File: src/rtl/cpu_mem_arb_pkg.sv
// Shared encodings for the CPU memory-port arbiter: FSM states, requester ids
// and the full-word mask applied to reads.
package cpu_mem_arb_pkg;

    typedef enum logic [1:0] {
        IDLE  = 2'd0,
        ISSUE = 2'd1,
        RESP  = 2'd2
    } arb_state_t;

    typedef logic [1:0] req_id_t;

    localparam req_id_t REQ_D = 2'd0;
    localparam req_id_t REQ_F = 2'd1;
    localparam req_id_t REQ_X = 2'd2;

    localparam logic [1:0] READ_MASK = 2'b11;

endpackage

File: src/rtl/cpu_mem_arb_pick.sv
// Combinational winner selection: data first, fetch/DMA round-robin, and a
// forced fetch/DMA grant once the starvation counter is due.
module cpu_mem_arb_pick
    import cpu_mem_arb_pkg::*;
(
    input  logic    d_req,
    input  logic    f_req,
    input  logic    x_req,
    input  logic    last_x,
    input  logic    starve_due,
    output req_id_t win_id,
    output logic    win_vld
);

    always_comb begin
        win_id  = REQ_D;
        win_vld = 1'b0;
        // A due starvation grant only overrides data when fetch/DMA is actually waiting.
        if (d_req && !(starve_due && (f_req || x_req))) begin
            win_id  = REQ_D;
            win_vld = 1'b1;
        end else if (f_req && x_req) begin
            win_id  = last_x ? REQ_F : REQ_X;
            win_vld = 1'b1;
        end else if (f_req) begin
            win_id  = REQ_F;
            win_vld = 1'b1;
        end else if (x_req) begin
            win_id  = REQ_X;
            win_vld = 1'b1;
        end
    end

endmodule

File: src/rtl/cpu_mem_arbiter.sv
// Shares one memory port between data, fetch and DMA requesters, one transaction
// at a time. Define CPU_MEM_ARB_DMA_EN to enable the DMA (x_*) requester.
module cpu_mem_arbiter
    import cpu_mem_arb_pkg::*;
#(
    parameter int unsigned ADDRESS_BITS = 16,
    parameter int unsigned BITS         = 16,
    parameter int unsigned STARVE_LIMIT = 4
) (
    input  logic                    CLK,
    input  logic                    RSTb,
    input  logic                    d_req,
    input  logic                    d_we,
    input  logic [ADDRESS_BITS-1:0] d_addr,
    input  logic [BITS-1:0]         d_wdata,
    input  logic [1:0]              d_mask,
    input  logic                    f_req,
    input  logic [ADDRESS_BITS-1:0] f_addr,
    input  logic                    x_req,
    input  logic                    x_we,
    input  logic [ADDRESS_BITS-1:0] x_addr,
    input  logic [BITS-1:0]         x_wdata,
    input  logic [1:0]              x_mask,
    output logic                    d_ack,
    output logic                    f_ack,
    output logic                    x_ack,
    output logic [BITS-1:0]         d_rdata,
    output logic [BITS-1:0]         f_rdata,
    output logic [BITS-1:0]         x_rdata,
    output logic                    d_stall,
    output logic                    mem_valid,
    output logic                    mem_we,
    output logic [ADDRESS_BITS-1:0] mem_addr,
    output logic [BITS-1:0]         mem_wdata,
    output logic [1:0]              mem_mask,
    input  logic                    mem_ready,
    input  logic [BITS-1:0]         mem_rdata
);

`ifdef CPU_MEM_ARB_DMA_EN
    localparam logic DMA_EN = 1'b1;
`else
    localparam logic DMA_EN = 1'b0;
`endif

    localparam logic [3:0] STARVE_LIM = 4'(STARVE_LIMIT);

    arb_state_t              state_q, state_d;
    req_id_t                 id_q, id_d;
    logic [ADDRESS_BITS-1:0] addr_q, addr_d;
    logic [BITS-1:0]         wdata_q, wdata_d;
    logic [1:0]              mask_q, mask_d;
    logic                    we_q, we_d;
    logic                    last_x_q, last_x_d;
    logic [3:0]              starve_q, starve_d;
    logic [BITS-1:0]         d_rdata_q, d_rdata_d;
    logic [BITS-1:0]         f_rdata_q, f_rdata_d;
    logic [BITS-1:0]         x_rdata_q, x_rdata_d;

    logic    x_req_eff;
    logic    fx_pend;
    logic    starve_due;
    req_id_t win_id;
    logic    win_vld;

    assign x_req_eff  = x_req & DMA_EN;
    assign fx_pend    = f_req | x_req_eff;
    assign starve_due = (starve_q >= STARVE_LIM);

    cpu_mem_arb_pick u_pick (
        .d_req      (d_req),
        .f_req      (f_req),
        .x_req      (x_req_eff),
        .last_x     (last_x_q),
        .starve_due (starve_due),
        .win_id     (win_id),
        .win_vld    (win_vld)
    );

    always_ff @(posedge CLK or negedge RSTb) begin
        if (!RSTb) begin
            state_q   <= IDLE;
            id_q      <= REQ_D;
            addr_q    <= '0;
            wdata_q   <= '0;
            mask_q    <= READ_MASK;
            we_q      <= 1'b0;
            last_x_q  <= 1'b1;
            starve_q  <= 4'd0;
            d_rdata_q <= '0;
            f_rdata_q <= '0;
            x_rdata_q <= '0;
        end else begin
            state_q   <= state_d;
            id_q      <= id_d;
            addr_q    <= addr_d;
            wdata_q   <= wdata_d;
            mask_q    <= mask_d;
            we_q      <= we_d;
            last_x_q  <= last_x_d;
            starve_q  <= starve_d;
            d_rdata_q <= d_rdata_d;
            f_rdata_q <= f_rdata_d;
            x_rdata_q <= x_rdata_d;
        end
    end

    always_comb begin
        state_d = state_q;
        case (state_q)
            IDLE:    if (win_vld)   state_d = ISSUE;
            ISSUE:   if (mem_ready) state_d = RESP;
            RESP:                   state_d = IDLE;
            default:                state_d = IDLE;
        endcase
    end

    always_comb begin
        id_d      = id_q;
        addr_d    = addr_q;
        wdata_d   = wdata_q;
        mask_d    = mask_q;
        we_d      = we_q;
        last_x_d  = last_x_q;
        starve_d  = starve_q;
        d_rdata_d = d_rdata_q;
        f_rdata_d = f_rdata_q;
        x_rdata_d = x_rdata_q;

        if (state_q == IDLE && win_vld) begin
            id_d = win_id;
            case (win_id)
                REQ_F: begin
                    addr_d  = f_addr;
                    wdata_d = '0;
                    we_d    = 1'b0;
                    mask_d  = READ_MASK;
                end
                REQ_X: begin
                    addr_d  = x_addr;
                    wdata_d = x_wdata;
                    we_d    = x_we;
                    mask_d  = x_we ? x_mask : READ_MASK;
                end
                default: begin
                    addr_d  = d_addr;
                    wdata_d = d_wdata;
                    we_d    = d_we;
                    mask_d  = d_we ? d_mask : READ_MASK;
                end
            endcase

            // Saturating count of data grants that kept fetch/DMA waiting.
            if (win_id == REQ_D) begin
                if (fx_pend && starve_q != 4'hF)
                    starve_d = starve_q + 4'd1;
            end else begin
                starve_d = 4'd0;
                last_x_d = (win_id == REQ_X);
            end
        end

        if (state_q == ISSUE && mem_ready && !we_q) begin
            case (id_q)
                REQ_F:   f_rdata_d = mem_rdata;
                REQ_X:   x_rdata_d = mem_rdata;
                default: d_rdata_d = mem_rdata;
            endcase
        end
    end

    always_comb begin
        mem_valid = (state_q == ISSUE);
        mem_we    = (state_q == ISSUE) && we_q;
        mem_addr  = addr_q;
        mem_wdata = wdata_q;
        mem_mask  = mask_q;
        d_ack     = (state_q == RESP) && (id_q == REQ_D);
        f_ack     = (state_q == RESP) && (id_q == REQ_F);
        x_ack     = (state_q == RESP) && (id_q == REQ_X) && DMA_EN;
        d_rdata   = d_rdata_q;
        f_rdata   = f_rdata_q;
        x_rdata   = DMA_EN ? x_rdata_q : '0;
        d_stall   = d_req && !d_ack;
    end

endmodule

File: config.mk
export PLATFORM = asap7
export DESIGN_NAME = cpu_mem_arbiter
export DESIGN_NICKNAME = d
export VERILOG_FILES = /design/src/rtl/cpu_mem_arb_pkg.sv /design/src/rtl/cpu_mem_arb_pick.sv /design/src/rtl/cpu_mem_arbiter.sv
export SDC_FILE = /design/constraint.sdc
export NUM_CORES = 1
export LEC_CHECK = 0
export BUFFER_PORTS_ARGS = -buffer_cell BUFx2_ASAP7_75t_R
export CAP_MARGIN = 40
export CELL_PAD_IN_SITES_DETAIL_PLACEMENT = 0
export CELL_PAD_IN_SITES_GLOBAL_PLACEMENT = 1
export CORE_MARGIN = 1.2
export CORE_UTILIZATION = 39
export CORNER = WC
export DETAILED_ROUTE_END_ITERATION = 6
export GPL_ROUTABILITY_DRIVEN = 0
export HOLD_SLACK_MARGIN = 6.0
export PLACE_DENSITY_LB_ADDON = 0.1
export RECOVER_POWER = 50
export SYNTH_ARGS = -nofsm -noshare
export SYNTH_HDL_FRONTEND = slang
export SYNTH_SLANG_ARGS = --single-unit
File: constraint.sdc
# times in ps, capacitances in fF
create_clock -name CLK -period 800 [get_ports CLK]
set_input_delay 40 -clock CLK [delete_from_list [all_inputs] [get_ports CLK]]
set_output_delay 40 -clock CLK [all_outputs]
set_load 2 [all_outputs]
==> run_results.csv, run 1 <==
group,metric,value,unit
sta,tns,0,ps
final_layout,fillCellCount,791,
sta,slew_violations,0,
power_and_ir_drop,peakVddDrop,1850,uV
logic_synthesis,synth_warnings,1,
final_layout,stdcell_area,71.4,sq um
logic_synthesis,synth.top_cell.area_share,52.2,%
final_layout,nets,739,
final_layout,n_antenna_cell,0,
setup_path,path_buf_inv,1,
floorplanning,rows,42,
final_layout,final_common_cell,"BUFx2",
clock_network,cts_tree,"built",
sta,finalHoldViolations,0,
setup_path,crit_type,"flip-flop to flip-flop",
clock_network,cts.sinks,74,
clock_network,htree_levels,3,
clock_network,clk_latency,92,ps
final_layout,drive_above_1_share,43.6,%
final_layout,seq_area,28.1,sq um
outcome,status,"completed",
logic_synthesis,seq_area_frac_synth,52.2,%
floorplanning,fp.dieW,14.1,um
floorplanning,die_h,14.1,um
sta,fin_crit,506,ps
place,io_buffers,142,
clock_network,clk_path_buf_depth,2,
min_path,hold_path_class,"primary input to flip-flop",
detailed_routing,dr.pass1.iters,2,
final_layout,area_growth,32.8,%
sta,max_freq,1980,MHz
detailed_routing,via_per_inst,5.62,
sta,fin_skew,6.33,ps
clock_network,cts_root_buf,"BUFx4",
sta,worst_slew_pin_slew,247,ps
logic_synthesis,synth.ff_latch_count,74,
logic_synthesis,mappedNetlistArea,53.8,sq um
clock_network,path_clk_slew,36,ps
sta,grt_setup_unrepaired,"no",
logic_synthesis,synth.area.top_cells,"DFFASRHQNx1 52%, OA21x2 6.6%, INVx1 6.1%",
sta,timing.hold.ws,15.5,ps
place,dpl_cell_area,65.3,sq um
setup_path,cp.required,884,ps
detailed_routing,drt_iter0_drc,43,
sta,period_share,63.2,%
setup_path,crit_chain,"AND2x2 > OAI21x1 > BUFx2 > OR3x1 > OA211x2",
power_and_ir_drop,power.leakage,631,nW
setup_path,cpMaxStageDelayCell,"DFFASRHQNx1",
floorplanning,io_pins,196,
job,drv_cap,0,
power_and_ir_drop,p_per_area,5950,nW/um^2
grt,grt_pass1_vias,3967,
logic_synthesis,synthCells,382,
detailed_routing,vias,4045,
final_layout,final_cell_mix,"206 x BUFx2, 75 x INVx1, 74 x DFFASRHQNx1, 74 x TIEHIx1, 35 x OA21x2",
detailed_routing,wl,1.20,mm
place,dp_hpwl,853,um
detailed_routing,drcViolationCount,0,
setup_path,cp_max_fo,29,
logic_synthesis,syn_avg_cell_area,0.141,sq um
setup_path,cp-end-kind,"flip-flop",
grt,grt_pass1_wl,1.89,mm
final_layout,multi_input_area,16.9,sq um
grt,grt_max_degree,37,
detailed_routing,ant_nets,0,
grt,overflow,0,
final_layout,final_util,54.0,%
detailed_routing,wl_per_cell,1.67,um
floorplanning,die_area,200,sq um
logic_synthesis,synth_largest_area_cell,"DFFASRHQNx1",
setup_path,path_delay_family,"compound AO/OA/AOI/OAI gates",
clock_network,cts_buffers,9,
setup_path,max_stage_delay,114,ps
sta,setup_viol,0,
setup_path,critPathLaunchType,"flip-flop",
sta,maxSlewHeadroom,22.9,%
setup_path,crit_arrival,590,ps
logic_synthesis,synth.distinct_cells,23,
floorplanning,coreArea,132,sq um
grt,track_usage,7.44,%
floorplanning,initial_utilization,40.6,%
-- worst paths after layout --
kind	startpoint	end	slack [ps]	depth (start not counted)
min in group asynchronous	RSTb	f_rdata[3]	45	4
setup reg to reg	state_q[0]	mem_addr[10]	294	5
setup / recovery	state_q[0]	mem_addr[10]	294	5
hold reg to reg	starve_q[3]	starve_q[3]	92	1
hold / removal	d_wdata[14]	mem_wdata[14]	15	4
max in group asynchronous	RSTb	f_rdata[6]	554	5
-- per-stage QoR --
step                      setup slack (ps)  total power [mW]  cells
after detailed placement               306             0.367    645
after CTS                              302             0.429    717
after global placement                 309             0.366    645
after global routing                   275             0.443    720
after floorplan                        425             0.341    471
final                                  294             0.425    720
-- kinds of logic (layout without fill, tap and decap cells) --
logic type,count (synthesis),after routing,synth area share (%)
and+or+nand+nor,99,99,17.0
buffers and inverters,131,296,16.2
DFF,74,74,52.2
other,2,91,0.163
AOI/OAI and AO/OA,76,76,14.5
-- routing by layer --
metal,global-route usage (%),wire length (um)
M3,13.3,510
M4,3.91,140
M7,0,0
M5,4.57,103
M2,15.3,450
M6,0,0
-- worst min-delay path, cell delays in order --
cell and delay, ps:
BUFx2 23, BUFx2 26, AND3x1 21, AO21x1 25
-- cell usage after synthesis, drive strengths merged --
cell type and number:
INV 75, DFFASRHQN 74, BUF 56, NAND2 35, OA21 35, OR3 33, AND3 22, AO21 20
OA211 17, AND2 2, AOI21 2, OAI21 2, OR4 2, OR5 2, NAND3 1, NOR2 1
NOR3 1, TIEHI 1, TIELO 1
-- power breakdown --
part | internal, mW | total, mW | switching [mW] | leakage, nW
Combinational | 0.100 | 0.202 | 0.101 | 411
Sequential | 0.144 | 0.164 | 0.0204 | 189
Clock | 0.0295 | 0.0587 | 0.0291 | 31.1
Total | 0.274 | 0.425 | 0.150 | 631
-- cell type report --
cell class                      instances  share of cell area [%]
Inverter                               75                    4.60
Timing Repair Buffer                  205                    20.9
Sequential cell                        74                    39.3
Tap cell                               84                    3.43
Clock buffer                           13                    2.21
Tie cell                               91                    5.58
Multi-Input combinational cell        175                    23.6
Clock inverter                          3                   0.327
-- state kept, by name, summed over array words and instances (netlist names) --
signal,flops
d_rdata,16
f_rdata,16
mem_addr,16
mem_wdata,16
starve_q,4
mem_mask,2
state_q,2
id_q,1
we_q,1
-- what timing repair did --
action                                 CTS  global route
resized for setup                        0             0
setup buffers                            0             0
setup endpoints to repair                0             0
endpoints found under the hold margin   95             4
hold buffers                            56             3
Note: power is estimated with default switching activity, not from simulation.
==> run 2, diff against run 1 <==
- ABC_AREA: unset -> 1
- CORE_UTILIZATION: 39 -> 34
- clock period: 800 -> 410 ps (I/O delays scaled with it)
==> run 2 against run 1 <==
Global-route usage barely moved. Synthesized cell count grew 11%. Non-clock buffer count rose by 141. Sequential power grew 81%. Register-to-register slack got worse by 270 ps. Count of clock-buffer cells in the layout fell by 1. Clock skew down 0.53 ps. Final area up 26%. Wire length rose by 22%. Critical endpoint is now d_stall.
==> run_results.csv, run 2 <==
group,metric,value,unit
outcome,status,"completed",
detailed_routing,drcViolationCount,0,
final_layout,fillCellCount,980,
job,drv_cap,0,
sta,worst_slew_pin_slew,264,ps
detailed_routing,ant_nets,0,
logic_synthesis,mappedNetlistArea,59.4,sq um
clock_network,clk_path_buf_depth,2,
clock_network,clk_latency,92,ps
sta,finalHoldViolations,0,
detailed_routing,wl_per_cell,1.57,um
detailed_routing,drt_iter0_drc,82,
setup_path,crit_arrival,370,ps
final_layout,n_antenna_cell,0,
sta,setup_viol,0,
logic_synthesis,synth.distinct_cells,23,
detailed_routing,vias,5024,
place,dp_hpwl,1.03,mm
logic_synthesis,synth.top_cell.area_share,47.3,%
logic_synthesis,synth-compound-area-share,24.3,%
min_path,min_to,"f_rdata[4]",
logic_synthesis,ys.flop_type,"DFFASRHQNx1",
power_and_ir_drop,p_per_area,10300,nW/um^2
detailed_routing,wl,1.47,mm
min_path,hold_path_class,"primary input to flip-flop",
final_layout,final_util,53.0,%
sta,tns,0,ps
floorplanning,coreArea,170,sq um
grt,track_usage,7.49,%
clock_network,cts_buffers,9,
grt,grt_pass1_wl,2.35,mm
logic_synthesis,ys_top_cells_by_count,"103 x INVx1, 86 x OAI21x1, 74 x DFFASRHQNx1, 33 x AOI21x1, 27 x NOR2x1",
logic_synthesis,yosysMostFrequentCell,"INVx1",
sta,max_freq,2560,MHz
logic_synthesis,synth_warnings,1,
clock_network,cts_root_buf,"BUFx4",
grt,grt_pass1_vias,4942,
floorplanning,io_pins,196,
detailed_routing,dr.pass1.iters,4,
setup_path,cp-end-kind,"output pin",
logic_synthesis,ys_async_sr_fraction,100,%
final_layout,final_common_cell,"BUFx2",
sta,period_share,95.4,%
floorplanning,fp.dieW,15.6,um
detailed_routing,via_per_inst,5.37,
logic_synthesis,synth-xor-area-share,0,%
power_and_ir_drop,peakVddDrop,2170,uV
sta,slew_violations,0,
setup_path,critPathLaunchType,"flip-flop",
floorplanning,initial_utilization,34.9,%
min_path,hold_path.startpoint,"mem_rdata[4]",
logic_synthesis,seq_area_frac_synth,47.3,%
setup_path,r2r_end,"mem_addr[13]",
logic_synthesis,syn_avg_cell_area,0.140,sq um
setup_path,rr_worst_depth,6,
grt,overflow,0,
clock_network,cts.sinks,74,
sta,maxSlewHeadroom,17.6,%
logic_synthesis,synth.area.top_cells,"DFFASRHQNx1 47%, OAI21x1 17%, INVx1 7.6%",
setup_path,r2r_start,"state_q[0]",
grt,grt_max_degree,37,
setup_path,crit_type,"flip-flop to output pin",
final_layout,nets,942,
clock_network,cts_tree,"built",
setup_path,reg2reg_setup_slack,26,ps
final_layout,final_cell_mix,"337 x BUFx2, 103 x INVx1, 86 x OAI21x1",
floorplanning,die_h,15.6,um
logic_synthesis,synth-simple-area-share,14.9,%
setup_path,cp.required,390,ps
power_and_ir_drop,power.leakage,837,nW
sta,fin_crit,391,ps
final_layout,area_growth,52.0,%
sta,fin_skew,5.79,ps
logic_synthesis,synth_largest_area_cell,"DFFASRHQNx1",
final_layout,drive_above_1_share,45.6,%
logic_synthesis,synth_fa_ha_area_share,0,%
floorplanning,die_area,244,sq um
clock_network,htree_levels,3,
min_path,holdPathStages,5,
sta,grt_setup_unrepaired,"no",
setup_path,cp_max_fo,12,
place,io_buffers,142,
logic_synthesis,synth.ff_latch_count,74,
clock_network,path_clk_slew,37,ps
floorplanning,rows,48,
logic_synthesis,synthCells,423,
logic_synthesis,synth_comb_area_leader,"compound AO/OA/AOI/OAI gates",
==> run 2: critical path, stage by stage, from the launching register on <==
cell and delay [ps]:
DFFASRHQNx1 104, INVx2 71, NOR2x1 49, NOR2x1 20, BUFx2 35
==> run 2: per-layer routing <==
layer	global-route usage (%)	vias up	wire, um
M2	16.0	2678	572
M1	-	1999	-
M6	0	0	0
M5	3.22	0	84
M3	14.6	248	697
M7	0	-	0
M4	2.94	99	114
==> run 2: cell type report <==
class / instances / area [sq um] / share of cell area [%]
Clock buffer: 12 / 1.27 / 1.41
Inverter: 108 / 4.84 / 5.37
Multi-Input combinational cell: 204 / 23.2 / 25.8
Timing Repair Buffer: 346 / 25.7 / 28.5
Sequential cell: 74 / 28.1 / 31.1
Tie cell: 91 / 3.98 / 4.41
Clock inverter: 4 / 0.306 / 0.339
Tap cell: 96 / 2.80 / 3.10
==> run 2: cells by family after synthesis <==
logic type,after synthesis
compound gates,124
simple gates,80
flops,74
other cells,2
buf+inv,143
==> run 2: worst max-delay path by stage <==
stage,startpoint,endpoint,slack (ps),cells after the start
after CTS,state_q[0],mem_addr[14],3,7
after global placement,state_q[1],d_rdata[7],31,6
after floorplan,state_q[0],mem_addr[10],59,5
final,id_q[0],d_stall,19,4
after global routing,id_q[0],d_stall,6,4
after detailed placement,state_q[1],d_rdata[8],25,6
==> run 2: where the power goes <==
group          total (mW)  internal [mW]  switching [mW]
Sequential          0.297          0.271          0.0252
Combinational       0.527          0.213           0.313
Clock               0.106         0.0459          0.0602
Total               0.930          0.530           0.399
==> run 2: repair_timing <==
action | in CTS | in global routing
hold buffers | 152 | 29
pin swaps | 0 | 1
hold endpoints to repair | 109 | 19
setup buffers | 0 | 4
setup endpoints to repair | 1 | 1
==> run 2: through the flow <==
step / hold WS, ps / total power [mW] / setup slack [ps] / area, sq um / instances
global placement: 41.0 / 0.784 / 31.2 / 75.2 / 734
floorplan: -22.3 / 0.655 / 59.2 / 63.2 / 512
global route: 6.46 / 0.976 / 5.75 / 90.2 / 935
detailed placement: 41.9 / 0.788 / 25.1 / 75.2 / 734
CTS: -38.5 / 0.932 / 2.99 / 88.0 / 902
finish: 11.0 / 0.930 / 19.0 / 90.2 / 935
==> run 3, diff against run 2 <==
- CORE_ASPECT_RATIO: unset -> 1.2
- SKIP_LAST_GASP: unset -> 1
==> run 3 against run 2 <==
Combinational power is essentially flat. Cell count is 0.11% higher. Via count fell by 1.5%. Worst setup slack got worse by 1.6 ps. Worst hold slack worse by 1.2 ps. Clock power is 9% higher. Maximum frequency is 0.41% lower. Largest power group unchanged.
==> run_results.csv, run 3 (same netlist as run 2, synthesis figures left out) <==
group,metric,value,unit
min_path,hold_path_class,"primary input to flip-flop",
floorplanning,coreArea,172,sq um
final_layout,area_growth,51.7,%
final_layout,final_cell_mix,"329 x BUFx2, 103 x INVx1, 86 x OAI21x1",
setup_path,cp_max_fo,23,
setup_path,cp-end-kind,"flip-flop",
clock_network,cts.sinks,74,
final_layout,nets,934,
setup_path,cp.required,476,ps
clock_network,clk_path_buf_depth,2,
outcome,status,"completed",
detailed_routing,vias,4951,
sta,finalHoldViolations,0,
sta,fin_skew,6.79,ps
detailed_routing,dr.pass1.iters,4,
clock_network,clk_latency,93,ps
sta,worst_slew_pin_slew,248,ps
clock_network,cts_buffers,9,
grt,track_usage,7.57,%
sta,period_share,95.8,%
power_and_ir_drop,power.leakage,831,nW
final_layout,final_common_cell,"BUFx2",
setup_path,rr_worst_depth,7,
floorplanning,io_pins,196,
place,dp_hpwl,1.03,mm
grt,grt_pass1_vias,5039,
detailed_routing,drcViolationCount,0,
final_layout,n_antenna_cell,0,
clock_network,cts_tree,"built",
detailed_routing,via_per_inst,5.29,
power_and_ir_drop,p_per_area,10400,nW/um^2
floorplanning,fp.dieW,14.5,um
floorplanning,die_area,244,sq um
clock_network,path_clk_slew,35,ps
sta,grt_setup_unrepaired,"no",
setup_path,r2r_end,"mem_addr[11]",
sta,maxSlewHeadroom,22.6,%
sta,setup_viol,0,
min_path,min_to,"f_rdata[11]",
sta,slew_violations,0,
detailed_routing,ant_nets,0,
clock_network,htree_levels,3,
sta,fin_crit,393,ps
floorplanning,die_h,16.9,um
floorplanning,initial_utilization,34.6,%
power_and_ir_drop,peakVddDrop,2720,uV
min_path,holdPathStages,5,
detailed_routing,drt_iter0_drc,66,
min_path,hold_path.startpoint,"mem_rdata[11]",
grt,overflow,0,
setup_path,crit_type,"flip-flop to flip-flop",
grt,grt_pass1_wl,2.34,mm
setup_path,critPathLaunchType,"flip-flop",
detailed_routing,wl_per_cell,1.57,um
sta,timing.hold.ws,9.79,ps
setup_path,reg2reg_setup_slack,17,ps
clock_network,cts_root_buf,"BUFx4",
sta,tns,0,ps
setup_path,crit_arrival,458,ps
job,drv_cap,0,
detailed_routing,wl,1.47,mm
sta,max_freq,2550,MHz
floorplanning,rows,53,
grt,grt_max_degree,34,
place,io_buffers,142,
final_layout,drive_above_1_share,45.1,%
setup_path,r2r_start,"state_q[0]",
==> run 3: changes by cell type in the layout (fill, tap and decap cells not counted), sizes merged <==
cell | before | now
INV | 112 | 109
BUF | 358 | 352
==> run 3: cell type report <==
type / instances / area (sq um)
fillers: 963 / 81.5
flip-flops and latches: 74 / 28.1
clock buffers: 14 / 1.69
multi-input cells: 204 / 23.2
well taps: 106 / 3.09
inverters: 108 / 4.86
clock inverters: 1 / 0.0875
tie cells: 91 / 3.98
repair buffers: 338 / 25.0
==> run 3: metal layers <==
layer / global-route usage (%) / vias to the layer above / wire, um
M2: 15.0 / 2638 / 544
M7: 0 / - / 0
M3: 15.8 / 229 / 734
M5: 3.62 / 0 / 87
M1: - / 1982 / -
M6: 0 / 0 / 0
M4: 2.67 / 102 / 99
==> run 3: power breakdown <==
| part | switching [mW] | total, mW | internal [mW] |
|---|---|---|---|
| combinational | 0.312 | 0.527 | 0.214 |
| clock | 0.0567 | 0.116 | 0.0592 |
| sequential | 0.0260 | 0.298 | 0.271 |
==> run 3: critical path, stage by stage (launching register included) <==
cell and delay, ps:
DFFASRHQNx1 116, AND2x2 53, NAND2x2 23, BUFx6f 50
AOI21x1 26, BUFx2 35, AOI21x1 17, BUFx2 30
==> run 3: repair_timing <==
action,CTS,global route
gates resized for setup,1,1
setup endpoints to repair,1,7
endpoints found under the hold margin,106,23
setup buffers,0,1
hold buffers,153,27
==> run 3: how the worst max path moves through the flow <==
| stage | start | to | slack (ps) | cells after the start |
|---|---|---|---|---|
| after global routing | id_q[0] | f_ack | 5 | 3 |
| after floorplan | state_q[0] | mem_addr[10] | 59 | 5 |
| after global placement | state_q[1] | f_rdata[13] | 38 | 6 |
| final | state_q[0] | mem_addr[11] | 17 | 7 |
| after detailed placement | state_q[1] | f_rdata[13] | 36 | 6 |
| after CTS | id_q[0] | d_stall | 7 | 4 |
==> run 3: metrics by stage <==
step	utilization (%)	setup WS (ps)	instance area (sq um)	power, mW	std cells
floorplan	-	59.2	63.2	0.655	512
global placement	43.8	38.1	75.1	0.779	740
detailed placement	43.8	36.5	75.1	0.782	740
CTS	51.3	6.51	88.1	0.945	908
global route	52.5	5.09	90.0	0.988	936
finish	52.5	17.4	90.0	0.940	936
